File: src/rtl/dds_pkg.sv
// Shared types and constants for the AD9850 hop scheduler and serial loader.
// Both sides of the loader handshake import this package.
package dds_pkg;

  localparam int TW_WIDTH = 32;

  localparam logic [7:0] AD9850_CTRL = 8'h00;

  // AD9850 reference clock; tw = f_out * 2^32 / REF_CLK_HZ
  localparam longint REF_CLK_HZ = 125_000_000;

  typedef enum logic [1:0] {
    IDLE,
    ISSUE,
    WAIT_DONE,
    DWELL
  } sched_state_t;

endpackage

File: src/rtl/dds_tw_table.sv
// Tuning-word register file for the hop scheduler.
// One write port and one registered read port that returns pre-write data.
module dds_tw_table #(
  parameter int NUM_SLOTS = 4,
  parameter int TW_WIDTH = dds_pkg::TW_WIDTH,
  localparam int AW = $clog2(NUM_SLOTS)
) (
  input  logic                clk,
  input  logic                reset_n,
  input  logic                i_we,
  input  logic [AW-1:0]       i_waddr,
  input  logic [TW_WIDTH-1:0] i_wdata,
  input  logic                i_rd_en,
  input  logic [AW-1:0]       i_raddr,
  output logic [TW_WIDTH-1:0] o_rdata
);

  logic [TW_WIDTH-1:0] r_mem [NUM_SLOTS];
  logic [TW_WIDTH-1:0] r_rdata;

  always_ff @(posedge clk) begin
    if (!reset_n) begin
      for (int i = 0; i < NUM_SLOTS; i++) begin
        r_mem[i] <= '0;
      end
      r_rdata <= '0;
    end else begin
      if (i_we) begin
        r_mem[i_waddr] <= i_wdata;
      end
      if (i_rd_en) begin
        r_rdata <= r_mem[i_raddr];
      end
    end
  end

  assign o_rdata = r_rdata;

endmodule

File: src/rtl/dds_hop_scheduler.sv
// Steps the AD9850 loader through a tuning-word table with a dwell time,
// and slots one-shot manual loads in ahead of pending hops.
module dds_hop_scheduler #(
  parameter int NUM_SLOTS = 4,
  parameter int TW_WIDTH = dds_pkg::TW_WIDTH,
  parameter int DWELL_WIDTH = 24,
  localparam int AW = $clog2(NUM_SLOTS),
  localparam int NW = AW + 1
) (
  input  logic                   clk,
  input  logic                   reset_n,
  input  logic                   cfg_we,
  input  logic [AW-1:0]          cfg_addr,
  input  logic [TW_WIDTH-1:0]    cfg_tw,
  input  logic                   enable,
  input  logic [NW-1:0]          num_active,
  input  logic [DWELL_WIDTH-1:0] dwell_cycles,
  input  logic                   manual_req,
  input  logic [TW_WIDTH-1:0]    manual_tw,
  output logic                   manual_ack,
  output logic                   ld_valid,
  output logic [TW_WIDTH-1:0]    ld_tw,
  input  logic                   ld_ready,
  input  logic                   ld_done,
  output logic [AW-1:0]          cur_slot,
  output logic                   busy
);

  import dds_pkg::*;

  sched_state_t r_state;
  sched_state_t w_nxt_state;

  logic [AW-1:0] r_ptr;
  logic [AW-1:0] w_nxt_ptr;
  logic [AW-1:0] w_last;
  logic [AW-1:0] w_ptr_inc;
  logic [AW-1:0] w_hop_ptr;
  logic [AW-1:0] w_rd_addr;
  logic [AW-1:0] r_cur_slot;

  logic [DWELL_WIDTH-1:0] r_cnt;
  logic [DWELL_WIDTH-1:0] w_nxt_cnt;
  logic [DWELL_WIDTH-1:0] w_dwell_last;

  logic r_man;
  logic w_nxt_man;
  logic r_pend;
  logic w_nxt_pend;
  logic r_en_d;
  logic w_rise;
  logic r_ld_valid;
  logic r_busy;
  logic r_ack;
  logic w_ack;
  logic w_upd_slot;
  logic w_man_ld;
  logic w_rd_en;

  logic [TW_WIDTH-1:0] r_man_tw;
  logic [TW_WIDTH-1:0] w_tbl_rd;

  dds_tw_table #(
    .NUM_SLOTS(NUM_SLOTS),
    .TW_WIDTH (TW_WIDTH)
  ) u_table (
    .clk    (clk),
    .reset_n(reset_n),
    .i_we   (cfg_we),
    .i_waddr(cfg_addr),
    .i_wdata(cfg_tw),
    .i_rd_en(w_rd_en),
    .i_raddr(w_rd_addr),
    .o_rdata(w_tbl_rd)
  );

  always_comb begin
    if (num_active == '0) begin
      w_last = '0;
    end else if (num_active > NW'(NUM_SLOTS)) begin
      w_last = AW'(NUM_SLOTS - 1);
    end else begin
      w_last = AW'(num_active - 1'b1);
    end
  end

  assign w_dwell_last = (dwell_cycles == '0) ? '0
                      : dwell_cycles - 1'b1;
  assign w_ptr_inc = (r_ptr >= w_last) ? '0
                   : r_ptr + 1'b1;
  // a hop deferred behind a manual load restarts at slot 0
  assign w_hop_ptr = r_pend ? '0 : w_ptr_inc;
  assign w_rise = enable & ~r_en_d;

  always_comb begin
    w_nxt_state = r_state;
    w_nxt_ptr   = r_ptr;
    w_nxt_cnt   = r_cnt;
    w_nxt_man   = r_man;
    w_nxt_pend  = r_pend;
    w_rd_en     = 1'b0;
    w_rd_addr   = r_ptr;
    w_man_ld    = 1'b0;
    w_ack       = 1'b0;
    w_upd_slot  = 1'b0;
    unique case (r_state)
      IDLE: begin
        if (manual_req) begin
          w_nxt_state = ISSUE;
          w_nxt_man   = 1'b1;
          w_man_ld    = 1'b1;
          w_nxt_pend  = w_rise;
        end else if (w_rise) begin
          w_nxt_state = ISSUE;
          w_nxt_man   = 1'b0;
          w_nxt_ptr   = '0;
          w_nxt_pend  = 1'b0;
          w_rd_en     = 1'b1;
          w_rd_addr   = '0;
        end
      end
      ISSUE: begin
        if (w_rise) begin
          w_nxt_pend = 1'b1;
        end
        if (ld_ready) begin
          w_nxt_state = WAIT_DONE;
        end
      end
      WAIT_DONE: begin
        if (w_rise) begin
          w_nxt_pend = 1'b1;
        end
        if (ld_done) begin
          w_ack      = r_man;
          w_upd_slot = ~r_man;
          w_nxt_cnt  = '0;
          if (enable) begin
            w_nxt_state = DWELL;
          end else begin
            w_nxt_state = IDLE;
            w_nxt_pend  = 1'b0;
          end
        end
      end
      DWELL: begin
        w_nxt_cnt = r_cnt + 1'b1;
        if (manual_req) begin
          w_nxt_state = ISSUE;
          w_nxt_man   = 1'b1;
          w_man_ld    = 1'b1;
          w_nxt_cnt   = '0;
        end else if (!enable) begin
          w_nxt_state = IDLE;
          w_nxt_pend  = 1'b0;
          w_nxt_cnt   = '0;
        end else if (r_cnt >= w_dwell_last) begin
          w_nxt_state = ISSUE;
          w_nxt_man   = 1'b0;
          w_nxt_ptr   = w_hop_ptr;
          w_nxt_pend  = 1'b0;
          w_nxt_cnt   = '0;
          w_rd_en     = 1'b1;
          w_rd_addr   = w_hop_ptr;
        end
      end
      default: begin
        w_nxt_state = IDLE;
      end
    endcase
  end

  always_ff @(posedge clk) begin
    if (!reset_n) begin
      r_state    <= IDLE;
      r_ptr      <= '0;
      r_cnt      <= '0;
      r_man      <= 1'b0;
      r_pend     <= 1'b0;
      r_en_d     <= 1'b0;
      r_ld_valid <= 1'b0;
      r_busy     <= 1'b0;
      r_ack      <= 1'b0;
      r_cur_slot <= '0;
      r_man_tw   <= '0;
    end else begin
      r_state    <= w_nxt_state;
      r_ptr      <= w_nxt_ptr;
      r_cnt      <= w_nxt_cnt;
      r_man      <= w_nxt_man;
      r_pend     <= w_nxt_pend;
      r_en_d     <= enable;
      r_ld_valid <= (w_nxt_state == ISSUE);
      r_busy     <= (w_nxt_state == ISSUE)
                 || (w_nxt_state == WAIT_DONE);
      r_ack      <= w_ack;
      if (w_upd_slot) begin
        r_cur_slot <= r_ptr;
      end
      if (w_man_ld) begin
        r_man_tw <= manual_tw;
      end
    end
  end

  assign ld_valid   = r_ld_valid;
  assign ld_tw      = r_man ? r_man_tw : w_tbl_rd;
  assign manual_ack = r_ack;
  assign cur_slot   = r_cur_slot;
  assign busy       = r_busy;

endmodule
File: config.mk
export PLATFORM = ihp-sg13g2
export DESIGN_NAME = dds_hop_scheduler
export DESIGN_NICKNAME = d
export VERILOG_FILES = /design/src/rtl/dds_pkg.sv /design/src/rtl/dds_tw_table.sv /design/src/rtl/dds_hop_scheduler.sv
export SDC_FILE = /design/constraint.sdc
export NUM_CORES = 1
export LEC_CHECK = 0
export BUFFER_PORTS_ARGS = -buffer_cell sg13g2_buf_2
export CORE_MARGIN = 24
export CORE_UTILIZATION = 35
export DETAILED_ROUTE_END_ITERATION = 10
export PLACE_DENSITY = 0.53
export SLEW_MARGIN = 25
export SYNTH_ARGS = -nofsm -noshare
export SYNTH_HDL_FRONTEND = slang
export SYNTH_SLANG_ARGS = --single-unit
File: constraint.sdc
create_clock -name clk -period 2.9 [get_ports clk]
set_input_delay 0.145 -clock clk [delete_from_list [all_inputs] [get_ports clk]]
set_output_delay 0.145 -clock clk [all_outputs]
set_load 0.05 [all_outputs]
File: ihp-sg13g2_excerpts/config.mk
# Some lines of ihp-sg13g2/config.mk
# The design's config.mk overrides what is set with ?=.
export DONT_USE_CELLS += \
sg13g2_lgcp_1 \
sg13g2_sighold \
sg13g2_slgcp_1 \
sg13g2_dfrbp_2
export IO_PLACER_V ?= Metal2
export IO_PLACER_H ?= Metal3
export MIN_ROUTING_LAYER    ?= Metal2
export MAX_ROUTING_LAYER    ?= Metal5
File: ihp-sg13g2_excerpts/tech.lef
# Some lines of ihp-sg13g2/lef/sg13g2_tech.lef
LAYER Metal1
  TYPE ROUTING ;
  DIRECTION HORIZONTAL ;
  PITCH 0.42 ;
  WIDTH 0.16 ;
END Metal1
LAYER Metal2
  TYPE ROUTING ;
  DIRECTION VERTICAL ;
  PITCH 0.48 ;
  WIDTH 0.20 ;
END Metal2
LAYER Metal3
  TYPE ROUTING ;
  DIRECTION HORIZONTAL ;
  PITCH 0.42 ;
  WIDTH 0.20 ;
END Metal3
LAYER Metal4
  TYPE ROUTING ;
  DIRECTION VERTICAL ;
  PITCH 0.48 ;
  WIDTH 0.20 ;
END Metal4
LAYER Metal5
  TYPE ROUTING ;
  DIRECTION HORIZONTAL ;
  PITCH 0.42 ;
  WIDTH 0.20 ;
END Metal5
# Some lines of ihp-sg13g2/lef/sg13g2_stdcell.lef
SITE CoreSite
  CLASS CORE ;
  SIZE 0.48 BY 3.78 ;
END CoreSite
File: ihp-sg13g2_excerpts/setRC.tcl
# Some lines of ihp-sg13g2/setRC.tcl
# Resistance in kohm and capacitance in pF, per um of wire. Final timing uses extracted values instead.
set_layer_rc -layer Metal2 -resistance 2.53519E-03 -capacitance 1.69121E-04
set_layer_rc -layer Metal3 -resistance 1.54329E-03 -capacitance 1.82832E-04
set_layer_rc -layer Metal4 -resistance 6.31424E-04 -capacitance 1.66454E-04
set_layer_rc -layer Metal5 -resistance 6.84051E-04 -capacitance 8.57431E-05
set_wire_rc -signal -resistance 2.07259E-03 -capacitance 1.73072E-04
set_wire_rc -clock -resistance 2.48603E-03 -capacitance 1.44812E-04
File: ihp-sg13g2_excerpts/cells.lib
/* Excerpt of the cell library that the flow read, with its values unchanged. It holds, for a
   selection of cell families, the type with the most total area after synthesis of run 1. Some
   cells of the worst setup path after layout of run 1 are included. Some of that path's arcs have
   their delay table, with only the index points near the path's slews and loads. Where several
   tables fit an arc's edges, the slowest sets its delay; tables that set no delay on this path are
   left out. Other cells, attributes and tables are omitted. */
/* ihp-sg13g2/lib/sg13g2_stdcell_typ_1p20V_25C.lib */
library (sg13g2_stdcell_typ_1p20V_25C) {
  delay_model : table_lookup;
  capacitive_load_unit (1,pf);
  leakage_power_unit : "1pW";
  time_unit : "1ns";
  voltage_unit : "1V";
  nom_temperature : 25;
  nom_voltage : 1.2;
  operating_conditions (sg13g2_stdcell_typ_1p20V_25C) {
    process : 1;
    temperature : 25;
    voltage : 1.2;
  }
  lu_table_template (TIMING_DELAY_7x7ds1) {
    variable_1 : input_net_transition;
    variable_2 : total_output_net_capacitance;
  }
  cell (sg13g2_a221oi_1) {
    area : 14.5152;
    cell_leakage_power : 157.856;
    pin (Y) {
      direction : "output";
      function : "!((A1*A2)+(B1*B2)+C1)";
      timing () {
        related_pin : "B1";
        timing_sense : negative_unate;
        timing_type : combinational;
        when : "(A1 * !A2 * B2 * !C1)";
        cell_rise (TIMING_DELAY_7x7ds1) {
          index_1 ("0.0186, 0.0966");
          index_2 ("0.001, 0.0234");
          values ( \
            "0.0954356, 0.296232", \
            "0.122105, 0.32595" \
          );
        }
      }
    }
    pin (A1) {
      direction : "input";
      capacitance : 0.00296655;
    }
    pin (A2) {
      direction : "input";
      capacitance : 0.00300247;
    }
    pin (B1) {
      direction : "input";
      capacitance : 0.00292453;
    }
    pin (B2) {
      direction : "input";
      capacitance : 0.00302059;
    }
    pin (C1) {
      direction : "input";
      capacitance : 0.0028559;
    }
  }
  cell (sg13g2_and4_1) {
    area : 14.5152;
    pin (X) {
      direction : "output";
      function : "(A*B*C*D)";
      timing () {
        related_pin : "C";
        timing_sense : positive_unate;
        timing_type : combinational;
        cell_fall (TIMING_DELAY_7x7ds1) {
          index_1 ("0.0186, 0.0966");
          index_2 ("0.001, 0.0234");
          values ( \
            "0.072987, 0.131599", \
            "0.111721, 0.171103" \
          );
        }
      }
    }
    pin (A) {
      direction : "input";
      capacitance : 0.00236977;
    }
    pin (B) {
      direction : "input";
      capacitance : 0.00249579;
    }
    pin (C) {
      direction : "input";
      capacitance : 0.00249119;
    }
    pin (D) {
      direction : "input";
      capacitance : 0.00249915;
    }
  }
  cell (sg13g2_buf_2) {
    area : 9.072;
    pin (X) {
      direction : "output";
      function : "A";
      timing () {
        related_pin : "A";
        timing_sense : positive_unate;
        timing_type : combinational;
        cell_rise (TIMING_DELAY_7x7ds1) {
          index_1 ("0.0186, 0.0966, 0.174, 0.3294, 0.6408");
          index_2 ("0.001, 0.0468, 0.078");
          values ( \
            "0.0560683, 0.126202, 0.169967", \
            "0.0935084, 0.164723, 0.20844", \
            "0.117733, 0.190429, 0.234213", \
            "0.152792, 0.229717, 0.272788", \
            "0.200937, 0.287749, 0.330368" \
          );
        }
      }
    }
    pin (A) {
      direction : "input";
      capacitance : 0.00261926;
    }
  }
  cell (sg13g2_dfrbpq_1) {
    area : 48.9888;
    cell_leakage_power : 510.516;
    pin (Q) {
      direction : "output";
      function : "IQ";
    }
    pin (CLK) {
      direction : "input";
      capacitance : 0.00276968;
    }
    pin (D) {
      direction : "input";
      capacitance : 0.00141962;
    }
    pin (RESET_B) {
      direction : "input";
      capacitance : 0.00508666;
    }
    ff (IQ,IQN) {
      clear : "RESET_B'";
      clocked_on : "CLK";
      next_state : "D";
    }
  }
  cell (sg13g2_mux2_1) {
    area : 18.144;
    cell_leakage_power : 246.339;
    pin (X) {
      direction : "output";
      function : "(!S*A0)+(S*A1)";
    }
    pin (A0) {
      direction : "input";
      capacitance : 0.00278055;
    }
    pin (A1) {
      direction : "input";
      capacitance : 0.00288461;
    }
    pin (S) {
      direction : "input";
      capacitance : 0.00505031;
    }
  }
  cell (sg13g2_nand2_1) {
    area : 7.2576;
    cell_leakage_power : 81.2456;
    pin (Y) {
      direction : "output";
      function : "!(A*B)";
    }
    pin (A) {
      direction : "input";
      capacitance : 0.00288593;
    }
    pin (B) {
      direction : "input";
      capacitance : 0.00297812;
    }
  }
  cell (sg13g2_nand4_1) {
    area : 10.8864;
    pin (Y) {
      direction : "output";
      function : "!(A*B*C*D)";
      timing () {
        related_pin : "A";
        timing_sense : negative_unate;
        timing_type : combinational;
        cell_fall (TIMING_DELAY_7x7ds1) {
          index_1 ("0.0186, 0.0966, 0.174");
          index_2 ("0.001, 0.0234, 0.039");
          values ( \
            "0.0571422, 0.23621, 0.358715", \
            "0.0832838, 0.269501, 0.392465", \
            "0.101703, 0.302745, 0.426483" \
          );
        }
      }
    }
    pin (A) {
      direction : "input";
      capacitance : 0.00287103;
    }
    pin (B) {
      direction : "input";
      capacitance : 0.00301034;
    }
    pin (C) {
      direction : "input";
      capacitance : 0.00302907;
    }
    pin (D) {
      direction : "input";
      capacitance : 0.00299934;
    }
  }
  cell (sg13g2_nor2_1) {
    area : 7.2576;
    pin (Y) {
      direction : "output";
      function : "!(A+B)";
      timing () {
        related_pin : "B";
        timing_sense : negative_unate;
        timing_type : combinational;
        cell_fall (TIMING_DELAY_7x7ds1) {
          index_1 ("0.0186, 0.0966, 0.174");
          index_2 ("0.001, 0.0234");
          values ( \
            "0.0219387, 0.0737406", \
            "0.0431965, 0.119781", \
            "0.0545436, 0.154157" \
          );
        }
      }
    }
    pin (A) {
      direction : "input";
      capacitance : 0.00304068;
    }
    pin (B) {
      direction : "input";
      capacitance : 0.00291906;
    }
  }
  cell (sg13g2_o21ai_1) {
    area : 9.072;
    cell_leakage_power : 126.64;
    pin (Y) {
      direction : "output";
      function : "!((A1+A2)*B1)";
    }
    pin (A1) {
      direction : "input";
      capacitance : 0.00337155;
    }
    pin (A2) {
      direction : "input";
      capacitance : 0.0033406;
    }
    pin (B1) {
      direction : "input";
      capacitance : 0.00320963;
    }
  }
  cell (sg13g2_or3_1) {
    area : 12.7008;
    pin (X) {
      direction : "output";
      function : "(A+B+C)";
      timing () {
        related_pin : "C";
        timing_sense : positive_unate;
        timing_type : combinational;
        cell_fall (TIMING_DELAY_7x7ds1) {
          index_1 ("0.0966, 0.174");
          index_2 ("0.001, 0.0234");
          values ( \
            "0.141305, 0.216676", \
            "0.164365, 0.241043" \
          );
        }
      }
    }
    pin (A) {
      direction : "input";
      capacitance : 0.00259423;
    }
    pin (B) {
      direction : "input";
      capacitance : 0.00252763;
    }
    pin (C) {
      direction : "input";
      capacitance : 0.00240308;
    }
  }
}
Word-level counts from Yosys, hierarchy flattened
Memory sizes are Yosys's and may differ from the RTL's. A register that Yosys moved wholly into a read port is not among the register bits.
Index checks and enable logic that the tools add are counted.
{"block": "totals", "inputBits": 100, "ff_bits": 68, "output_inout_bits": 37, "mem_count": 1, "elab_cells": 102, "ramBits": 128}
{"name": "u_table.r_mem", "words": 4, "width": 32, "rd": 1, "rd_ports_with_merged_regs": 1, "write_ports": 4, "line": "dds_tw_table.sv:18", "source": "logic [TW_WIDTH-1:0] r_mem [NUM_SLOTS];"}
{"block": "op_classes", "n_eq_ne": 11, "n_addsub": 4, "n_reduce_logical": 13, "magnitude_cmp": 3, "mux": 56, "bitwise": 3}
{"operator": "$mux 24", "n": 5}
{"operator": "$mux 32", "n": 2}
{"operator": "$pmux 24 s2", "n": 1}
{"operator": "$mux 2", "n": 18}
{"operator": "$reduce_or 32->1", "n": 1}
{"operator": "$mux 1", "n": 25}
{"operator": "$add 24x1->24 const B", "n": 1}
{"operator": "$ge 24x24->1", "n": 1}
{"operator": "$logic_not 24->1", "n": 1}
{"operator": "$sub 24x1->24 const B", "n": 1}
{"operator": "$ne 3x3->1 const B", "n": 4}
{"operator": "$pmux 2 s4", "n": 1}
{"operator": "$eq 2x2->1 const B", "n": 3}
{"operator": "$reduce_and 3->1", "n": 2}
{"operator": "$eq 2x1->1 const B", "n": 2}
{"operator": "$ne 2x2->1 const B", "n": 2}
{"operator": "$pmux 1 s2", "n": 2}
{"operator": "$pmux 1 s4", "n": 1}
{"operator": "$pmux 2 s2", "n": 1}
{"operator": "$reduce_and 4->1", "n": 1}
{"operator": "$reduce_bool 2->1", "n": 2}
{"operator": "$gt 3x3->1 const B", "n": 1}
{"operator": "$logic_not 3->1", "n": 1}
{"operator": "$add 2x1->2 const B", "n": 1}
{"operator": "9 further kinds", "n": 10}

Longest topological paths before layout
Gate-level depths: netlist of run 1.
{"block": "depth", "ltp_word": 10, "depth_mapped": 18, "mapped_depth_nobuf": 12}

Modules after synthesis
From an unflattened synthesis of run 1, not the netlist that was laid out.
{"block": "hier_totals", "hier_cells": 1249, "hier_area_um2": 23401.9}
{"mod": "dds_tw_table", "instances": 1, "cells_each": 601, "area_per_inst_um2": 13994.5, "seq_area_each_um2": 7838.2}
{"mod": "dds_hop_scheduler", "instances": 1, "cells_each": 648, "area_per_inst_um2": 9407.4, "seq_area_each_um2": 3331.2}

Worst setup path after synthesis of run 1
Ideal clock, no wire load.
{"block": "synth_path", "path_type": "input port to flip-flop", "startpoint": "in dwell_cycles[6]", "endpoint": "reg u_table.r_rdata[10] (netlist: u_table.o_rdata[10]), read port of u_table.r_mem", "slack_ns": 0.669, "arrival_ns": 2.109, "path_stages": 18, "setup_time_ns": 0.122, "required_time_ns": 2.778, "path_buffers": 6, "cell_sequence": "buf_8 nor4_2 and4_1 buf_8 nand3_1 buf_1 nand2_1 mux2_1 a221oi_1 nor2_1 a21oi_2 buf_8 nand2_1 and3_1 buf_4 buf_4 a221oi_1 nand2_1"}
{"block": "synth_between", "elab_chain_cells": 7, "word_cells_on_any_way": 12, "cone_classes": "add/sub (1); order compare (1); mux (9); reduce/logical (1)"}
{"element": "start, declared", "line": "dds_hop_scheduler.sv:17", "source": "input logic [DWELL_WIDTH-1:0] dwell_cycles,"}
{"element": "$sub 24x1->24 / $logic_not 24->1 (equally long branches)", "line": "dds_hop_scheduler.sv:88, dds_hop_scheduler.sv:87"}
{"element": "$mux 24 (*)", "line": "dds_hop_scheduler.sv:87", "source": "assign w_dwell_last = (dwell_cycles == '0) ? '0"}
{"element": "$ge 24x24->1 (*)", "line": "dds_hop_scheduler.sv:157", "source": "end else if (r_cnt >= w_dwell_last) begin"}
{"element": "$mux 2 / $mux 1 (equally long branches) (3 in series)"}
{"element": "$pmux 2 s2 / $pmux 1 s2 (equally long branches)", "line": "dds_hop_scheduler.sv:106", "source": "unique case (r_state)"}
{"element": "end, declared", "line": "dds_tw_table.sv:19", "source": "logic [TW_WIDTH-1:0] r_rdata;"}
Mark *: on every way between the ends. The rest lies on a longest branch, timed or not.
A chain may end at the register's enable or synchronous reset.

Final worst setup path of run 1
{"block": "layout_path", "startpoint": "in dwell_cycles[0]", "endpoint": "reg u_table.r_rdata[20] (netlist: u_table.o_rdata[20]), read port of u_table.r_mem"}
Same word-level chain as after synthesis.

The excerpt's cells in the synthesized netlist of run 1
{"lib_cell": "dfrbpq_1", "n": 228, "total_area_um2": 11169.4}
{"lib_cell": "nand2_1", "n": 261, "total_area_um2": 1894.2}
{"lib_cell": "o21ai_1", "n": 165, "total_area_um2": 1496.9}
{"lib_cell": "mux2_1", "n": 67, "total_area_um2": 1215.6}
{"lib_cell": "a221oi_1", "n": 47, "total_area_um2": 682.2}
{"lib_cell": "nor2_1", "n": 93, "total_area_um2": 675.0}
{"lib_cell": "buf_2", "n": 28, "total_area_um2": 254.0}
{"lib_cell": "nand4_1", "n": 15, "total_area_um2": 163.3}
{"lib_cell": "and4_1", "n": 8, "total_area_um2": 116.1}
{"lib_cell": "or3_1", "n": 3, "total_area_um2": 38.1}
{"lib_cell": "other types (22)", "n": 556, "total_area_um2": 5363.7}
{"lib_cell": "all cells", "n": 1471, "total_area_um2": 23068.6}

Worst setup path after layout of run 1, arc by arc
Extracted parasitics: loads include the wires, and delays are computed at the effective capacitance, not at the whole load.
{"block": "layout_launch", "path_type": "input port to flip-flop", "port_arrival_ns": 0.1450}
{"lib_cell": "buf_2", "arc": "A->X", "edge_in_out": "fall->fall", "input_wire_delay_ns": 0.0000, "in_slew_ns": 0.0001, "fanout": 6, "load_cap_pF": 0.0259, "cell_delay_ns": 0.0856}
{"lib_cell": "nor4_2", "arc": "A->Y", "edge_in_out": "fall->rise", "input_wire_delay_ns": 0.0002, "in_slew_ns": 0.0509, "fanout": 3, "load_cap_pF": 0.0165, "cell_delay_ns": 0.2149}
{"lib_cell": "buf_2", "arc": "A->X", "edge_in_out": "rise->rise", "input_wire_delay_ns": 0.0003, "in_slew_ns": 0.1922, "fanout": 8, "load_cap_pF": 0.0307, "cell_delay_ns": 0.1691}
{"lib_cell": "buf_1", "arc": "A->X", "edge_in_out": "rise->rise", "input_wire_delay_ns": 0.0003, "in_slew_ns": 0.0755, "fanout": 7, "load_cap_pF": 0.0314, "cell_delay_ns": 0.1622}
{"lib_cell": "nand4_1", "arc": "A->Y", "edge_in_out": "rise->fall", "input_wire_delay_ns": 0.0006, "in_slew_ns": 0.1340, "fanout": 2, "load_cap_pF": 0.0076, "cell_delay_ns": 0.1487}
{"lib_cell": "or3_1", "arc": "C->X", "edge_in_out": "fall->fall", "input_wire_delay_ns": 0.0001, "in_slew_ns": 0.1286, "fanout": 3, "load_cap_pF": 0.0121, "cell_delay_ns": 0.1885}
{"lib_cell": "a21o_1", "arc": "A1->X", "edge_in_out": "fall->fall", "input_wire_delay_ns": 0.0001, "in_slew_ns": 0.0618, "fanout": 2, "load_cap_pF": 0.0074, "cell_delay_ns": 0.1270}
{"lib_cell": "and4_1", "arc": "C->X", "edge_in_out": "fall->fall", "input_wire_delay_ns": 0.0001, "in_slew_ns": 0.0397, "fanout": 1, "load_cap_pF": 0.0039, "cell_delay_ns": 0.0911}
{"lib_cell": "a221oi_1", "arc": "B2->Y", "edge_in_out": "fall->rise", "input_wire_delay_ns": 0.0000, "in_slew_ns": 0.0268, "fanout": 2, "load_cap_pF": 0.0229, "cell_delay_ns": 0.3057}
{"lib_cell": "a21oi_2", "arc": "A1->Y", "edge_in_out": "rise->fall", "input_wire_delay_ns": 0.0007, "in_slew_ns": 0.3404, "fanout": 4, "load_cap_pF": 0.0166, "cell_delay_ns": 0.1624}
{"lib_cell": "buf_1", "arc": "A->X", "edge_in_out": "fall->fall", "input_wire_delay_ns": 0.0003, "in_slew_ns": 0.1144, "fanout": 4, "load_cap_pF": 0.0146, "cell_delay_ns": 0.1246}
{"lib_cell": "a21oi_1", "arc": "A1->Y", "edge_in_out": "fall->rise", "input_wire_delay_ns": 0.0001, "in_slew_ns": 0.0552, "fanout": 1, "load_cap_pF": 0.0101, "cell_delay_ns": 0.1138}
{"lib_cell": "buf_8", "arc": "A->X", "edge_in_out": "rise->rise", "input_wire_delay_ns": 0.0001, "in_slew_ns": 0.1101, "fanout": 7, "load_cap_pF": 0.0538, "cell_delay_ns": 0.1183}
{"lib_cell": "buf_2", "arc": "A->X", "edge_in_out": "rise->rise", "input_wire_delay_ns": 0.0023, "in_slew_ns": 0.0422, "fanout": 7, "load_cap_pF": 0.0297, "cell_delay_ns": 0.1113}
{"lib_cell": "buf_1", "arc": "A->X", "edge_in_out": "rise->rise", "input_wire_delay_ns": 0.0005, "in_slew_ns": 0.0700, "fanout": 8, "load_cap_pF": 0.0329, "cell_delay_ns": 0.1640}
{"lib_cell": "nor2_1", "arc": "B->Y", "edge_in_out": "rise->fall", "input_wire_delay_ns": 0.0004, "in_slew_ns": 0.1398, "fanout": 1, "load_cap_pF": 0.0057, "cell_delay_ns": 0.0683}
{"lib_cell": "a221oi_1", "arc": "B1->Y", "edge_in_out": "fall->rise", "input_wire_delay_ns": 0.0001, "in_slew_ns": 0.0456, "fanout": 1, "load_cap_pF": 0.0054, "cell_delay_ns": 0.1441}
{"lib_cell": "nand2_1", "arc": "B->Y", "edge_in_out": "rise->fall", "input_wire_delay_ns": 0.0000, "in_slew_ns": 0.1354, "fanout": 1, "load_cap_pF": 0.0036, "cell_delay_ns": 0.0801}
{"block": "layout_capture", "arrival_ns": 2.7308, "required_time_ns": 3.0675, "slack_ns": 0.3368}

==> results of run 1 <==
## sequential cells by signal (all words and copies together), names as in the netlist, 2 cells and up
signal           count
cur_slot             2
r_cnt               24
r_man_tw            32
r_ptr                2
r_state              2
u_table.o_rdata     32
u_table.r_mem      128
## per-layer routing
| metal | part of all wire (%) | GRT usage, % | vias up |
|---|---|---|---|
| Metal3 | 46 | 11.6 | 199 |
| Metal2 | 52 | 16.5 | 4784 |
| Metal4 | 2.2 | 0.0915 | 0 |
| Metal1 | - | - | 5841 |
| Metal5 | 0 | 0 | - |
## power by group
part | total (mW) | internal, mW | switching [mW]
Combinational | 0.490 | 0.193 | 0.297
Sequential | 4.43 | 4.40 | 0.0305
Clock | 2.80 | 1.83 | 0.968
## tightest hold or removal path, delay by kind of cell
family | cells | cell delay (ns)
buf+inv | 1 | 0.08
compound gates | 1 | 0.04
simple gates | 1 | 0.04
## layout make-up
class | count | area [sq um]
Timing Repair Buffer | 299 | 2550
Sequential cell | 228 | 11200
Clock buffer | 41 | 1660
Inverter | 99 | 539
Tie cell | 228 | 1650
Multi-Input combinational cell | 1009 | 10000
Clock inverter | 1 | 10.9
Fill cell | 4105 | 37300
## synthesized netlist by cell type, drive strengths merged
library cell / n / area share (%)
nand2: 261 / 8.2
dfrbpq: 228 / 48
o21ai: 165 / 6.5
buf: 134 / 5.7
inv: 99 / 2.3
nor2: 93 / 2.9
mux2: 67 / 5.3
a21oi: 63 / 2.5
a221oi: 47 / 3.0
and2: 46 / 1.8
nor4: 41 / 2.1
a22oi: 39 / 1.8
and3: 38 / 2.1
nand3: 26 / 1.0
xnor2: 26 / 1.6
nor3: 23 / 0.90
nand4: 15 / 0.71
nor2b: 12 / 0.47
and4: 8 / 0.50
xor2: 8 / 0.50
a21o: 7 / 0.39
nand2b: 6 / 0.24
or2: 6 / 0.24
or4: 6 / 0.38
nand3b: 3 / 0.17
or3: 3 / 0.17
tiehi: 1 / 0.031
## path summary, 6_finish.rpt
path / startpoint / end / slack, ns / cells past startpoint
setup / recovery: dwell_cycles[0] / u_table.o_rdata[20]$_SDFFE_PN0P_ / 0.34 / 18
hold / removal: cfg_tw[25] / u_table.r_mem[1][25]$_SDFFCE_PN0P_ / 0.04 / 3
setup reg to reg: r_cnt[2]$_SDFFE_PN0P_ / u_table.o_rdata[20]$_SDFFE_PN0P_ / 0.35 / 16
hold reg to reg: u_table.r_mem[1][11]$_SDFFCE_PN0P_ / u_table.r_mem[1][11]$_SDFFCE_PN0P_ / 0.29 / 2
## per-stage QoR
stage / cells / worst slack, ns
after CTS: 1905 / 0.322
after global routing: 1905 / 0.0676
after floorplan: 1698 / 0.669
after global placement: 1863 / 0.0688
after detailed placement: 1863 / 0.0393
final: 1905 / 0.337
## logic make-up (layout without fill, tap and decap cells)
kind of cell,count (synthesis),count (layout)
AND/OR/NAND/NOR,587,587
flip-flops,228,228
other,1,228
XOR/XNOR,34,34
buffers and inverters,233,440
AO/OA/AOI/OAI,321,321
multiplexers,67,67
## placed cells by master, fill, tap and decap left out
master	synthesis	layout
sg13g2_nor2b_1	12	12
sg13g2_inv_4	0	1
sg13g2_buf_2	28	159
sg13g2_tiehi	1	228
sg13g2_buf_16	0	32
sg13g2_o21ai_1	165	165
sg13g2_nor2_1	93	93
sg13g2_or3_1	3	3
sg13g2_nor3_1	23	23
sg13g2_a21oi_2	2	2
sg13g2_or2_1	6	6
sg13g2_buf_1	78	132
sg13g2_nand3_1	26	26
sg13g2_xor2_1	8	8
sg13g2_mux2_1	67	67
sg13g2_nand2_1	261	261
sg13g2_a21oi_1	61	61
sg13g2_nand4_1	15	15
sg13g2_nand3b_1	3	3
sg13g2_xnor2_1	26	26
sg13g2_and2_1	46	46
sg13g2_a21o_1	7	7
sg13g2_nand2b_1	6	6
sg13g2_buf_8	10	13
sg13g2_inv_1	99	99
sg13g2_and4_1	8	8
sg13g2_or4_1	6	6
sg13g2_dfrbpq_1	228	228
sg13g2_a221oi_1	47	47
sg13g2_a22oi_1	39	39
sg13g2_and3_1	38	38
sg13g2_buf_4	18	4
sg13g2_nor4_1	38	38
sg13g2_nor4_2	3	3
==> impl_metrics.prom, run 1 <==
# TYPE chip_impl_metric gauge
chip_impl_metric{name="post_synth_xor_area_fraction",unit="%"} 2.14
chip_impl_metric{name="clock_latency",unit="ns"} 0.29
chip_impl_info{name="critical_path.endpoint_type",value="flip-flop"} 1
chip_impl_metric{name="cellLeakagePower",unit="nW"} 2440
chip_impl_metric{name="post_synth_instance_area",unit="sq um"} 23100
chip_impl_metric{name="postCtsHoldBufs",unit=""} 0
chip_impl_metric{name="synth_compound_area_share",unit="%"} 14.2
chip_impl_metric{name="drc",unit=""} 0
chip_impl_metric{name="cts_max_path_buffers",unit=""} 3
chip_impl_metric{name="pin_count_of_the_biggest_net_entering_global_routing",unit=""} 9
chip_impl_metric{name="num_rows",unit=""} 67
chip_impl_metric{name="setup_total_negative_slack",unit="ns"} 0
chip_impl_metric{name="cts-htree-levels",unit=""} 3
chip_impl_metric{name="grt_pass1_wl",unit="um"} 75800
chip_impl_metric{name="maxClockFrequency",unit="MHz"} 390
chip_impl_metric{name="finalSetupViolations",unit=""} 0
chip_impl_metric{name="timing_worst_slew_pin_value",unit="ns"} 0.800
chip_impl_metric{name="slowest_delay",unit="ns"} 0.31
chip_impl_metric{name="fin_skew",unit="ns"} 0.00592
chip_impl_info{name="cp_top_family",value="buffers and inverters"} 1
chip_impl_metric{name="core-area",unit="sq um"} 64900
chip_impl_metric{name="antenna_cells",unit=""} 0
chip_impl_metric{name="ir_drop",unit="mV"} 8.80
chip_impl_info{name="rsz0062_at_grt",value="no"} 1
chip_impl_metric{name="finalHoldViolations",unit=""} 0
chip_impl_metric{name="final_layout_size_suffix_gt1_share",unit="%"} 11.2
chip_impl_metric{name="grt-ovfl-total",unit=""} 0
chip_impl_metric{name="antenna_found_initial",unit=""} 0
chip_impl_metric{name="timing.critical_path.required",unit="ns"} 3.07
chip_impl_metric{name="report.power.total",unit="mW"} 7.72
chip_impl_metric{name="post_synthesis_sequential_area_ratio",unit="%"} 48.4
chip_impl_metric{name="place.detailed.hpwl",unit="um"} 39200
chip_impl_metric{name="tap_cells",unit=""} 0
chip_impl_metric{name="routed-wl-metal3",unit="um"} 22700
chip_impl_info{name="tritoncts",value="done"} 1
chip_impl_metric{name="final_replace_weighted_congestion",unit=""} 0.514
chip_impl_metric{name="maxSlewHeadroom",unit="%"} 68.1
chip_impl_metric{name="via_count_of_the_first_global_routing_pass",unit=""} 11192
chip_impl_metric{name="vias",unit=""} 10824
chip_impl_metric{name="power_density",unit="nW/um^2"} 279
chip_impl_metric{name="timing.critical_path.fanout_max",unit=""} 8
chip_impl_metric{name="wirelength_routed",unit="um"} 49600
chip_impl_info{name="critPathSlowestCell",value="sg13g2_a221oi_1"} 1
chip_impl_metric{name="drv_cap",unit=""} 0
chip_impl_metric{name="muxShareOfSynthArea",unit="%"} 5.27
chip_impl_metric{name="finalInstanceArea",unit="sq um"} 27600
chip_impl_metric{name="drt_iter0_drc",unit=""} 551
chip_impl_metric{name="cts_sinks",unit=""} 228
chip_impl_info{name="cts_root_buf",value="sg13g2_buf_8"} 1
chip_impl_metric{name="cp.arrival",unit="ns"} 2.73
chip_impl_metric{name="design.final.nets",unit=""} 2003
chip_impl_metric{name="final.min_clock_period",unit="ns"} 2.56
chip_impl_metric{name="drt_pass1_iterations",unit=""} 4
chip_impl_metric{name="fin_worst_hold_slack",unit="ns"} 0.0407
chip_impl_metric{name="detail_route.wirelength.metal2",unit="um"} 25800
chip_impl_metric{name="yosys_warnings",unit=""} 1
chip_impl_metric{name="crit_buf_inv",unit=""} 7
chip_impl_metric{name="fanout_violations",unit=""} 0
chip_impl_metric{name="placed_area",unit="sq um"} 26000
chip_impl_metric{name="avgRoutedWirePerCell",unit="um"} 26.1
chip_impl_metric{name="fp.dieArea",unit="sq um"} 92900
chip_impl_metric{name="ys_ff_latch",unit=""} 228
chip_impl_info{name="cp_cell_sequence",value="buf_2 -> nor4_2 -> buf_2 -> buf_1 -> nand4_1 -> or3_1 -> a21o_1 -> and4_1 -> a221oi_1 -> a21oi_2 -> buf_1 -> a21oi_1 -> buf_8 -> buf_2 -> buf_1 -> nor2_1 -> a221oi_1 -> nand2_1"} 1
chip_impl_metric{name="dieWidth",unit="um"} 305
chip_impl_metric{name="post_cts.repair.setup_buffers",unit=""} 0
chip_impl_info{name="combinational_family_with_the_most_area_after_synthesis",value="simple AND/OR/NAND/NOR gates"} 1
chip_impl_metric{name="routed_via_density",unit=""} 5.68
chip_impl_metric{name="buffer_ports.inserted",unit=""} 136
chip_impl_metric{name="gr-usage-all-layers",unit="%"} 6.92
chip_impl_info{name="startpoint_kind_of_the_worst_setup_timing_path",value="primary input"} 1
chip_impl_metric{name="detailroute.wirelength.metal4",unit="um"} 1110
chip_impl_metric{name="postRouteAntennaNets",unit=""} 0
chip_impl_metric{name="cts-buffers-inserted",unit=""} 38
chip_impl_metric{name="initial_util",unit="%"} 35.5
chip_impl_metric{name="final.period_utilization",unit="%"} 88.4
chip_impl_info{name="outcome",value="completed"} 1
chip_impl_metric{name="flow.area_growth_from_synthesis",unit="%"} 19.8
chip_impl_metric{name="final-max-slew-violation-count",unit=""} 0
chip_impl_metric{name="synth_cells",unit=""} 1471
chip_impl_metric{name="clk_pin_slew",unit="ns"} 0.02
chip_impl_info{name="holdCritPathClass",value="primary input to flip-flop"} 1
chip_impl_info{name="crit_type",value="primary input to flip-flop"} 1
chip_impl_metric{name="final_core_util",unit="%"} 42.6
chip_impl_metric{name="unique_masters_post_synth",unit=""} 32
chip_impl_metric{name="pin_count",unit=""} 137
chip_impl_metric{name="synth_simple_gate_area_share",unit="%"} 21.9
chip_impl_metric{name="cts_repair_resize_count",unit=""} 0
chip_impl_metric{name="avgSynthCellArea",unit="sq um"} 15.7
chip_impl_metric{name="floorplan.die.height",unit="um"} 305
(Power assumes the default switching activity.)
==> run 2: changes to the inputs <==
==> constraint.sdc (replaced) <==
create_clock -name clk -period 3.1 [get_ports clk]
set_input_delay 0.155 -clock clk [delete_from_list [all_inputs] [get_ports clk]]
set_output_delay 0.155 -clock clk [all_outputs]
set_load 0.05 [all_outputs]
==> run 2 against run 1 <==
Sequential cell count stayed put. Wire length is 0.92% higher. Sequential share of layout area hardly changed. Register-to-register slack better by 0.23 ns. Global-route usage hardly changed. Sequential power is 6.5% lower. Critical endpoint is now u_table.o_rdata[19]$_SDFFE_PN0P_. Highest routed layer is now Metal5.
==> impl_metrics.prom, run 2 (synthesis gave the netlist of run 1 again) <==
# TYPE chip_impl_metric gauge
chip_impl_metric{name="fanout_violations",unit=""} 0
chip_impl_metric{name="flow.area_growth_from_synthesis",unit="%"} 19.6
chip_impl_metric{name="clock_latency",unit="ns"} 0.30
chip_impl_metric{name="p_switching",unit="mW"} 1.22
chip_impl_info{name="timing.rr.end",value="r_cnt[23]$_SDFFE_PN0P_"} 1
chip_impl_info{name="cts_root_buf",value="sg13g2_buf_8"} 1
chip_impl_metric{name="grt-ovfl-total",unit=""} 0
chip_impl_metric{name="num_rows",unit=""} 67
chip_impl_metric{name="finalWorstSetupSlack",unit="ns"} 0.470
chip_impl_metric{name="design.final.nets",unit=""} 1997
chip_impl_info{name="cp_top_family",value="simple AND/OR/NAND/NOR gates"} 1
chip_impl_metric{name="timing.reg2reg.worst_path_depth",unit=""} 12
chip_impl_metric{name="routed-wl-metal3",unit="um"} 22900
chip_impl_info{name="dr.max_layer_used",value="Metal5"} 1
chip_impl_metric{name="final.period_utilization",unit="%"} 84.8
chip_impl_metric{name="drv_cap",unit=""} 0
chip_impl_metric{name="cts_max_path_buffers",unit=""} 3
chip_impl_info{name="cp_cell_sequence",value="buf_2 -> nor4_2 -> and4_1 -> buf_1 -> nand2_1 -> a221oi_1 -> a21oi_1 -> nor4_2 -> nor2b_1 -> a21oi_2 -> a21oi_1 -> buf_8 -> buf_2 -> buf_1 -> nor4_1 -> a221oi_1 -> nand2_1"} 1
chip_impl_metric{name="cellLeakagePower",unit="nW"} 2450
chip_impl_metric{name="power_density",unit="nW/um^2"} 262
chip_impl_metric{name="fin_skew",unit="ns"} 0.0119
chip_impl_metric{name="routed_via_density",unit=""} 5.68
chip_impl_metric{name="ir_drop",unit="mV"} 6.32
chip_impl_metric{name="antenna_cells",unit=""} 0
chip_impl_info{name="tritoncts",value="done"} 1
chip_impl_metric{name="comb_power_share",unit="%"} 6.3
chip_impl_metric{name="buffer_ports.inserted",unit=""} 136
chip_impl_metric{name="clock_power_share",unit="%"} 36.3
chip_impl_info{name="critPathSlowestCell",value="sg13g2_and4_1"} 1
chip_impl_metric{name="finalSetupViolations",unit=""} 0
chip_impl_metric{name="cts_sinks",unit=""} 228
chip_impl_metric{name="place.detailed.hpwl",unit="um"} 39800
chip_impl_metric{name="postCtsHoldBufs",unit=""} 0
chip_impl_metric{name="maxSlewHeadroom",unit="%"} 58.8
chip_impl_metric{name="dieWidth",unit="um"} 305
chip_impl_metric{name="pre_cts_worst_setup_slack",unit="ns"} 0.187
chip_impl_metric{name="core-area",unit="sq um"} 64900
chip_impl_metric{name="wirelength_routed",unit="um"} 50100
chip_impl_info{name="layout_commonest_cell",value="sg13g2_nand2_1"} 1
chip_impl_info{name="holdCritPathClass",value="primary input to flip-flop"} 1
chip_impl_metric{name="clk_pin_slew",unit="ns"} 0.03
chip_impl_metric{name="reg2reg_setup_slack",unit="ns"} 0.58
chip_impl_metric{name="antenna_found_initial",unit=""} 0
chip_impl_metric{name="internal_power",unit="mW"} 6.00
chip_impl_metric{name="avgRoutedWirePerCell",unit="um"} 26.4
chip_impl_metric{name="tap_cells",unit=""} 0
chip_impl_metric{name="setup_total_negative_slack",unit="ns"} 0
chip_impl_metric{name="final_layout_size_suffix_gt1_share",unit="%"} 11.2
chip_impl_info{name="rsz0062_at_grt",value="no"} 1
chip_impl_metric{name="via_count_of_the_first_global_routing_pass",unit=""} 11054
chip_impl_metric{name="final.min_clock_period",unit="ns"} 2.63
chip_impl_info{name="hold_path_startpoint",value="cfg_tw[22]"} 1
chip_impl_metric{name="gr-usage-all-layers",unit="%"} 6.94
chip_impl_metric{name="cp.arrival",unit="ns"} 2.81
chip_impl_metric{name="swShare",unit="%"} 16.8
chip_impl_metric{name="final-max-slew-violation-count",unit=""} 0
chip_impl_metric{name="min_delay_path_depth",unit=""} 3
chip_impl_info{name="worstReg2RegStart",value="r_state[0]$_SDFF_PN0_"} 1
chip_impl_metric{name="share_of_total_power_in_sequential_cells",unit="%"} 57.3
chip_impl_info{name="critical_path.endpoint_type",value="flip-flop"} 1
chip_impl_info{name="startpoint_kind_of_the_worst_setup_timing_path",value="primary input"} 1
chip_impl_metric{name="timing.critical_path.fanout_max",unit=""} 8
chip_impl_metric{name="detailroute.wirelength.metal4",unit="um"} 884
chip_impl_metric{name="cts-buffers-inserted",unit=""} 38
chip_impl_metric{name="grt_pass1_wl",unit="um"} 76200
chip_impl_info{name="timing.hold.worst_endpoint",value="u_table.r_mem[1][22]$_SDFFCE_PN0P_"} 1
chip_impl_metric{name="pin_count",unit=""} 137
chip_impl_metric{name="drt_pass1_iterations",unit=""} 5
chip_impl_metric{name="report.power.total",unit="mW"} 7.22
chip_impl_metric{name="pin_count_of_the_biggest_net_entering_global_routing",unit=""} 9
chip_impl_metric{name="drt_iter0_drc",unit=""} 513
chip_impl_info{name="crit_type",value="primary input to flip-flop"} 1
chip_impl_metric{name="floorplan.die.height",unit="um"} 305
chip_impl_metric{name="drc",unit=""} 0
chip_impl_metric{name="fp.dieArea",unit="sq um"} 92900
chip_impl_metric{name="maxClockFrequency",unit="MHz"} 380
chip_impl_metric{name="initial_util",unit="%"} 35.5
chip_impl_info{name="outcome",value="completed"} 1
chip_impl_metric{name="timing.critical_path.required",unit="ns"} 3.28
chip_impl_metric{name="largest_register_ffs",unit=""} 128
chip_impl_metric{name="finalHoldViolations",unit=""} 0
chip_impl_info{name="max_flop_register",value="u_table.r_mem"} 1
chip_impl_metric{name="timing_worst_slew_pin_value",unit="ns"} 1.03
chip_impl_metric{name="vias",unit=""} 10781
chip_impl_metric{name="detail_route.wirelength.metal2",unit="um"} 26300
chip_impl_metric{name="cts-htree-levels",unit=""} 3
chip_impl_metric{name="crit_buf_inv",unit=""} 5
chip_impl_metric{name="post_cts.repair.setup_buffers",unit=""} 0
chip_impl_metric{name="slowest_delay",unit="ns"} 0.34
chip_impl_metric{name="postRouteAntennaNets",unit=""} 0
chip_impl_metric{name="cts_repair_resize_count",unit=""} 0
chip_impl_metric{name="final_core_util",unit="%"} 42.5
chip_impl_metric{name="final_replace_weighted_congestion",unit=""} 0.516
chip_impl_info{name="final_cell_mix",value="sg13g2_nand2_1 (261), sg13g2_dfrbpq_1 (228), sg13g2_tiehi (228)"} 1
-- run 2: cell types whose count changed in the layout (fill, tap and decap cells not counted), sizes merged --
cell  before  now
buf      340  334
-- run 2: power groups by stage --
stage	logic, mW	clock network, mW	registers [mW]
after CTS	0.460	2.67	4.14
after floorplan	0.301	0	4.17
after global routing	0.511	2.78	4.15
after global placement	0.455	0	4.17
after detailed placement	0.457	0	4.18
final	0.457	2.62	4.14
-- run 2: area by class of cell --
cell class                 count  area, sq um
clock buffer                  41         1660
multi-input combinational   1009        10000
inverter                      99          539
tie                          228         1650
sequential                   228        11200
timing repair buffer         293         2530
fill                        4036        37300
clock inverter                 1         10.9
-- run 2: worst max-delay path by stage --
stage | start | endpoint | slack (ns) | cells after the start
3_5_place_dp | dwell_cycles[6] | u_table.o_rdata[19]$_SDFFE_PN0P_ | 0.19 | 17
6_report | dwell_cycles[6] | u_table.o_rdata[19]$_SDFFE_PN0P_ | 0.47 | 17
5_1_grt | r_state[0]$_SDFF_PN0_ | r_cnt[23]$_SDFFE_PN0P_ | 0.25 | 12
3_3_place_gp | dwell_cycles[6] | u_table.o_rdata[19]$_SDFFE_PN0P_ | 0.21 | 17
4_1_cts | dwell_cycles[6] | u_table.o_rdata[19]$_SDFFE_PN0P_ | 0.50 | 17
2_1_floorplan | dwell_cycles[6] | u_table.o_rdata[10]$_SDFFE_PN0P_ | 0.86 | 18
-- run 2: metal layers --
layer | global-route usage (%) | up-vias
Metal3 | 11.5 | 173
Metal1 | - | 5829
Metal4 | 0 | 2
Metal5 | 0 | -
Metal2 | 16.8 | 4777
-- run 2: stage by stage --
| stage | hold slack [ns] | instances | area (sq um) |
|---|---|---|---|
| after global placement | 0.283 | 1857 | 25900 |
| final | 0.0432 | 1899 | 27600 |
| after global routing | 0.0119 | 1899 | 27600 |
| after detailed placement | 0.286 | 1857 | 25900 |
| after floorplan | 0.251 | 1698 | 24700 |
| after CTS | 0.0169 | 1899 | 27600 |
-- run 2: tightest hold or removal path, stage by stage --
cell and delay (ns):
sg13g2_buf_2 0.07, sg13g2_nand2_1 0.04, sg13g2_o21ai_1 0.04
==> run 3: changes to the inputs <==
--- a/config.mk
+++ b/config.mk
@@ -9,7 +9,7 @@
 export CORE_MARGIN = 24
 export CORE_UTILIZATION = 35
 export DETAILED_ROUTE_END_ITERATION = 10
-export PLACE_DENSITY = 0.53
+export PLACE_DENSITY = 0.55
 export SLEW_MARGIN = 25
 export SYNTH_ARGS = -nofsm -noshare
 export SYNTH_HDL_FRONTEND = slang
==> constraint.sdc (replaced) <==
create_clock -name clk -period 2.2 [get_ports clk]
set_input_delay 0.11 -clock clk [delete_from_list [all_inputs] [get_ports clk]]
set_output_delay 0.11 -clock clk [all_outputs]
set_load 0.05 [all_outputs]
==> run 3 against run 2 <==
The run now ends with setup timing unresolved. Core utilization rose by 4.8 points. Register-to-register slack got worse by 0.51 ns. Die area did not move. Worst setup slack got worse by 0.48 ns. Sequential power rose by 41%. Clock skew fell by 0.0026 ns. Global-route usage barely moved. Final cell count rose by 8.0%. Clock power rose by 41%. Sequential cell count did not move. Wire length rose by 1.5%. Critical path depth rose by 2.
==> impl_metrics.prom, run 3 (synthesis gave the netlist of run 1 again) <==
# TYPE chip_impl_metric gauge
chip_impl_info{name="max_flop_register",value="u_table.r_mem"} 1
chip_impl_metric{name="internal_power",unit="mW"} 8.57
chip_impl_info{name="violations",value="setup timing"} 1
chip_impl_info{name="critical_path.endpoint_type",value="flip-flop"} 1
chip_impl_metric{name="drc",unit=""} 0
chip_impl_metric{name="maxClockFrequency",unit="MHz"} 453
chip_impl_info{name="hold_path_startpoint",value="cfg_tw[8]"} 1
chip_impl_metric{name="p_switching",unit="mW"} 1.73
chip_impl_metric{name="finalInstanceArea",unit="sq um"} 30700
chip_impl_info{name="crit_path_frequent_cell",value="sg13g2_buf_2"} 1
chip_impl_info{name="holdCritPathClass",value="primary input to flip-flop"} 1
chip_impl_metric{name="timing.reg2reg.worst_path_depth",unit=""} 16
chip_impl_metric{name="drv_cap",unit=""} 0
chip_impl_metric{name="via_count_of_the_first_global_routing_pass",unit=""} 11750
chip_impl_info{name="cts_root_buf",value="sg13g2_buf_8"} 1
chip_impl_metric{name="finalWorstSetupSlack",unit="ns"} -0.00586
chip_impl_metric{name="fin_skew",unit="ns"} 0.00928
chip_impl_metric{name="timing_worst_slew_pin_value",unit="ns"} 0.416
chip_impl_info{name="final_cell_mix",value="sg13g2_nand2_1 (259), sg13g2_tiehi (228), sg13g2_dfrbpq_1 (227)"} 1
chip_impl_metric{name="final.min_clock_period",unit="ns"} 2.21
chip_impl_metric{name="comb_power_share",unit="%"} 7.5
chip_impl_metric{name="antenna_cells",unit=""} 0
chip_impl_metric{name="postRouteAntennaNets",unit=""} 0
chip_impl_metric{name="drt_iter0_drc",unit=""} 514
chip_impl_metric{name="initial_util",unit="%"} 35.5
chip_impl_info{name="rsz0062_at_grt",value="yes"} 1
chip_impl_metric{name="cts-htree-levels",unit=""} 3
chip_impl_info{name="crit_type",value="primary input to flip-flop"} 1
chip_impl_info{name="timing.rr.end",value="u_table.o_rdata[6]$_SDFFE_PN0P_"} 1
chip_impl_metric{name="largest_register_ffs",unit=""} 128
chip_impl_metric{name="final.period_utilization",unit="%"} 100
chip_impl_metric{name="crit_buf_inv",unit=""} 7
chip_impl_metric{name="fanout_violations",unit=""} 0
chip_impl_metric{name="cts-buffers-inserted",unit=""} 38
chip_impl_metric{name="floorplan.die.height",unit="um"} 305
chip_impl_metric{name="finalHoldViolations",unit=""} 0
chip_impl_metric{name="routed_via_density",unit=""} 5.54
chip_impl_metric{name="wirelength_routed",unit="um"} 50800
chip_impl_metric{name="placed_area",unit="sq um"} 27400
chip_impl_info{name="cp_cell_sequence",value="buf_16 -> nor4_2 -> buf_2 -> and4_2 -> buf_2 -> and2_2 -> a221oi_1 -> nor3_2 -> and4_1 -> a221oi_1 -> buf_2 -> a21oi_2 -> a21o_2 -> buf_8 -> buf_4 -> buf_1 -> a21oi_1 -> o21ai_1 -> nand2_1"} 1
chip_impl_metric{name="finalSetupViolations",unit=""} 1
chip_impl_metric{name="slowest_delay",unit="ns"} 0.24
chip_impl_metric{name="tap_cells",unit=""} 0
chip_impl_metric{name="timing.critical_path.required",unit="ns"} 2.36
chip_impl_metric{name="place.detailed.hpwl",unit="um"} 39800
chip_impl_metric{name="core-area",unit="sq um"} 64900
chip_impl_metric{name="reg2reg_setup_slack",unit="ns"} 0.07
chip_impl_metric{name="drt_pass1_iterations",unit=""} 5
chip_impl_metric{name="share_of_total_power_in_sequential_cells",unit="%"} 56.7
chip_impl_info{name="tritoncts",value="done"} 1
chip_impl_metric{name="dieWidth",unit="um"} 305
chip_impl_metric{name="cts_sinks",unit=""} 228
chip_impl_info{name="cp_top_family",value="simple AND/OR/NAND/NOR gates"} 1
chip_impl_metric{name="maxSlewHeadroom",unit="%"} 83.4
chip_impl_metric{name="power_density",unit="nW/um^2"} 335
chip_impl_metric{name="fp.dieArea",unit="sq um"} 92900
chip_impl_info{name="critPathSlowestCell",value="sg13g2_and4_2"} 1
chip_impl_metric{name="avgRoutedWirePerCell",unit="um"} 24.8
chip_impl_metric{name="multi_input_gate_area",unit="sq um"} 10400
chip_impl_metric{name="swShare",unit="%"} 16.8
chip_impl_info{name="layout_commonest_cell",value="sg13g2_nand2_1"} 1
chip_impl_metric{name="vias",unit=""} 11350
chip_impl_metric{name="pin_count",unit=""} 137
chip_impl_metric{name="grt_pass1_wl",unit="um"} 78000
chip_impl_metric{name="clk_pin_slew",unit="ns"} 0.02
chip_impl_metric{name="cp.arrival",unit="ns"} 2.37
chip_impl_metric{name="cts_max_path_buffers",unit=""} 3
chip_impl_metric{name="grt-ovfl-total",unit=""} 0
chip_impl_metric{name="cellLeakagePower",unit="nW"} 2330
chip_impl_metric{name="pin_count_of_the_biggest_net_entering_global_routing",unit=""} 9
chip_impl_metric{name="timing.critical_path.fanout_max",unit=""} 8
chip_impl_metric{name="num_rows",unit=""} 67
chip_impl_metric{name="final-max-slew-violation-count",unit=""} 0
chip_impl_info{name="worstReg2RegStart",value="r_cnt[18]$_SDFFE_PN0P_"} 1
chip_impl_metric{name="clock_power_share",unit="%"} 35.8
chip_impl_metric{name="flow.area_growth_from_synthesis",unit="%"} 33.2
chip_impl_metric{name="final_layout_size_suffix_gt1_share",unit="%"} 17.1
chip_impl_metric{name="pre_cts_worst_setup_slack",unit="ns"} -0.531
chip_impl_info{name="outcome",value="finished with violations"} 1
chip_impl_metric{name="seq_area",unit="sq um"} 11200
chip_impl_info{name="startpoint_kind_of_the_worst_setup_timing_path",value="primary input"} 1
chip_impl_metric{name="clock_latency",unit="ns"} 0.29
chip_impl_metric{name="gr-usage-all-layers",unit="%"} 6.98
chip_impl_metric{name="ir_drop",unit="mV"} 11.3
chip_impl_metric{name="final_replace_weighted_congestion",unit=""} 0.511
chip_impl_metric{name="nFillCells",unit=""} 3830
chip_impl_metric{name="design.final.nets",unit=""} 2148
chip_impl_metric{name="min_delay_path_depth",unit=""} 3
chip_impl_metric{name="buffer_ports.inserted",unit=""} 136
chip_impl_info{name="timing.hold.worst_endpoint",value="u_table.r_mem[1][8]$_SDFFCE_PN0P_"} 1
chip_impl_metric{name="antenna_found_initial",unit=""} 0
[run 3: cell types whose count changed in the layout (fill, tap and decap cells not counted), moves of 16 or more]
cell / before / now
sg13g2_buf_8: 15 / 48
sg13g2_buf_2: 158 / 177
sg13g2_buf_16: 32 / 52
sg13g2_buf_1: 127 / 162
sg13g2_buf_4: 2 / 18
sg13g2_nor4_2: 3 / 24
sg13g2_nor4_1: 38 / 17
sg13g2_dlygate4sd3_1: 0 / 28
[run 3: layout make-up]
| class | count | share of cell area (%) |
|---|---|---|
| Clock buffer | 41 | 5.41 |
| Tie cell | 228 | 5.38 |
| Inverter | 99 | 1.76 |
| Sequential cell | 228 | 36.3 |
| Clock inverter | 1 | 0.0354 |
| Timing Repair Buffer | 444 | 17.3 |
| Multi-Input combinational cell | 1009 | 33.7 |
[run 3: worst reg2reg max path: stages (launching register included)]
cell,delay [ns]
sg13g2_dfrbpq_1,0.21
sg13g2_buf_2,0.12
sg13g2_nor2b_1,0.04
sg13g2_a221oi_1,0.13
sg13g2_nand3_1,0.14
sg13g2_nor3_2,0.15
sg13g2_and4_1,0.18
sg13g2_a221oi_1,0.07
sg13g2_buf_2,0.12
sg13g2_a21oi_2,0.08
sg13g2_a21o_2,0.16
sg13g2_buf_8,0.10
sg13g2_buf_4,0.11
sg13g2_buf_1,0.08
sg13g2_a21oi_1,0.06
sg13g2_o21ai_1,0.17
sg13g2_nand2_1,0.09
[run 3: worst max-delay path by stage]
stage                          from                               end  slack [ns]  cells after the start
detailed placement  dwell_cycles[0]  u_table.o_rdata[10]$_SDFFE_PN0P_       -0.53                     18
finish              dwell_cycles[0]   u_table.o_rdata[6]$_SDFFE_PN0P_      -0.006                     19
CTS                 dwell_cycles[3]   u_table.o_rdata[9]$_SDFFE_PN0P_       0.007                     18
floorplan           dwell_cycles[6]  u_table.o_rdata[10]$_SDFFE_PN0P_       0.004                     18
global route        dwell_cycles[0]   u_table.o_rdata[6]$_SDFFE_PN0P_       -0.17                     21
global placement    dwell_cycles[0]  u_table.o_rdata[18]$_SDFFE_PN0P_       -0.42                     16
[run 3: repair_timing]
action	in CTS	in global routing
setup buffers	5	17
pin swaps	5	87
setup endpoints to repair	32	44
gates cloned	0	0
hold buffers	27	1
endpoints found under the hold margin	76	1
gates resized for setup	9	107
[run 3: layer usage]
metal,up-vias,track usage (%),routed length (um)
Metal1,6148,-,-
Metal2,5022,16.5,26600
Metal3,180,11.9,23400
Metal4,0,0.0183,832
Metal5,-,0,0
[run 3: power groups by stage]
stage / Combinational (mW) / Clock [mW] / Sequential [mW]
floorplan: 0.424 / 0 / 5.87
global placement: 0.682 / 0 / 5.88
detailed placement: 0.689 / 0 / 5.88
CTS: 0.724 / 3.75 / 5.84
global route: 0.851 / 3.90 / 5.85
finish: 0.771 / 3.69 / 5.84
[run 3: stage by stage]
stage / instances / util, % / setup TNS (ns) / power, mW / hold WS (ns)
final: 2050 / 47.3 / -0.00586 / 10.3 / 0.0370
after global routing: 2050 / 47.3 / -3.31 / 10.6 / 0.00176
after CTS: 2032 / 45.5 / 0 / 10.3 / 0.000989
after detailed placement: 1958 / 42.2 / -19.63 / 6.57 / 0.285
after global placement: 1957 / 42.2 / -16.52 / 6.56 / 0.282
after floorplan: 1698 / - / 0 / 6.30 / 0.206
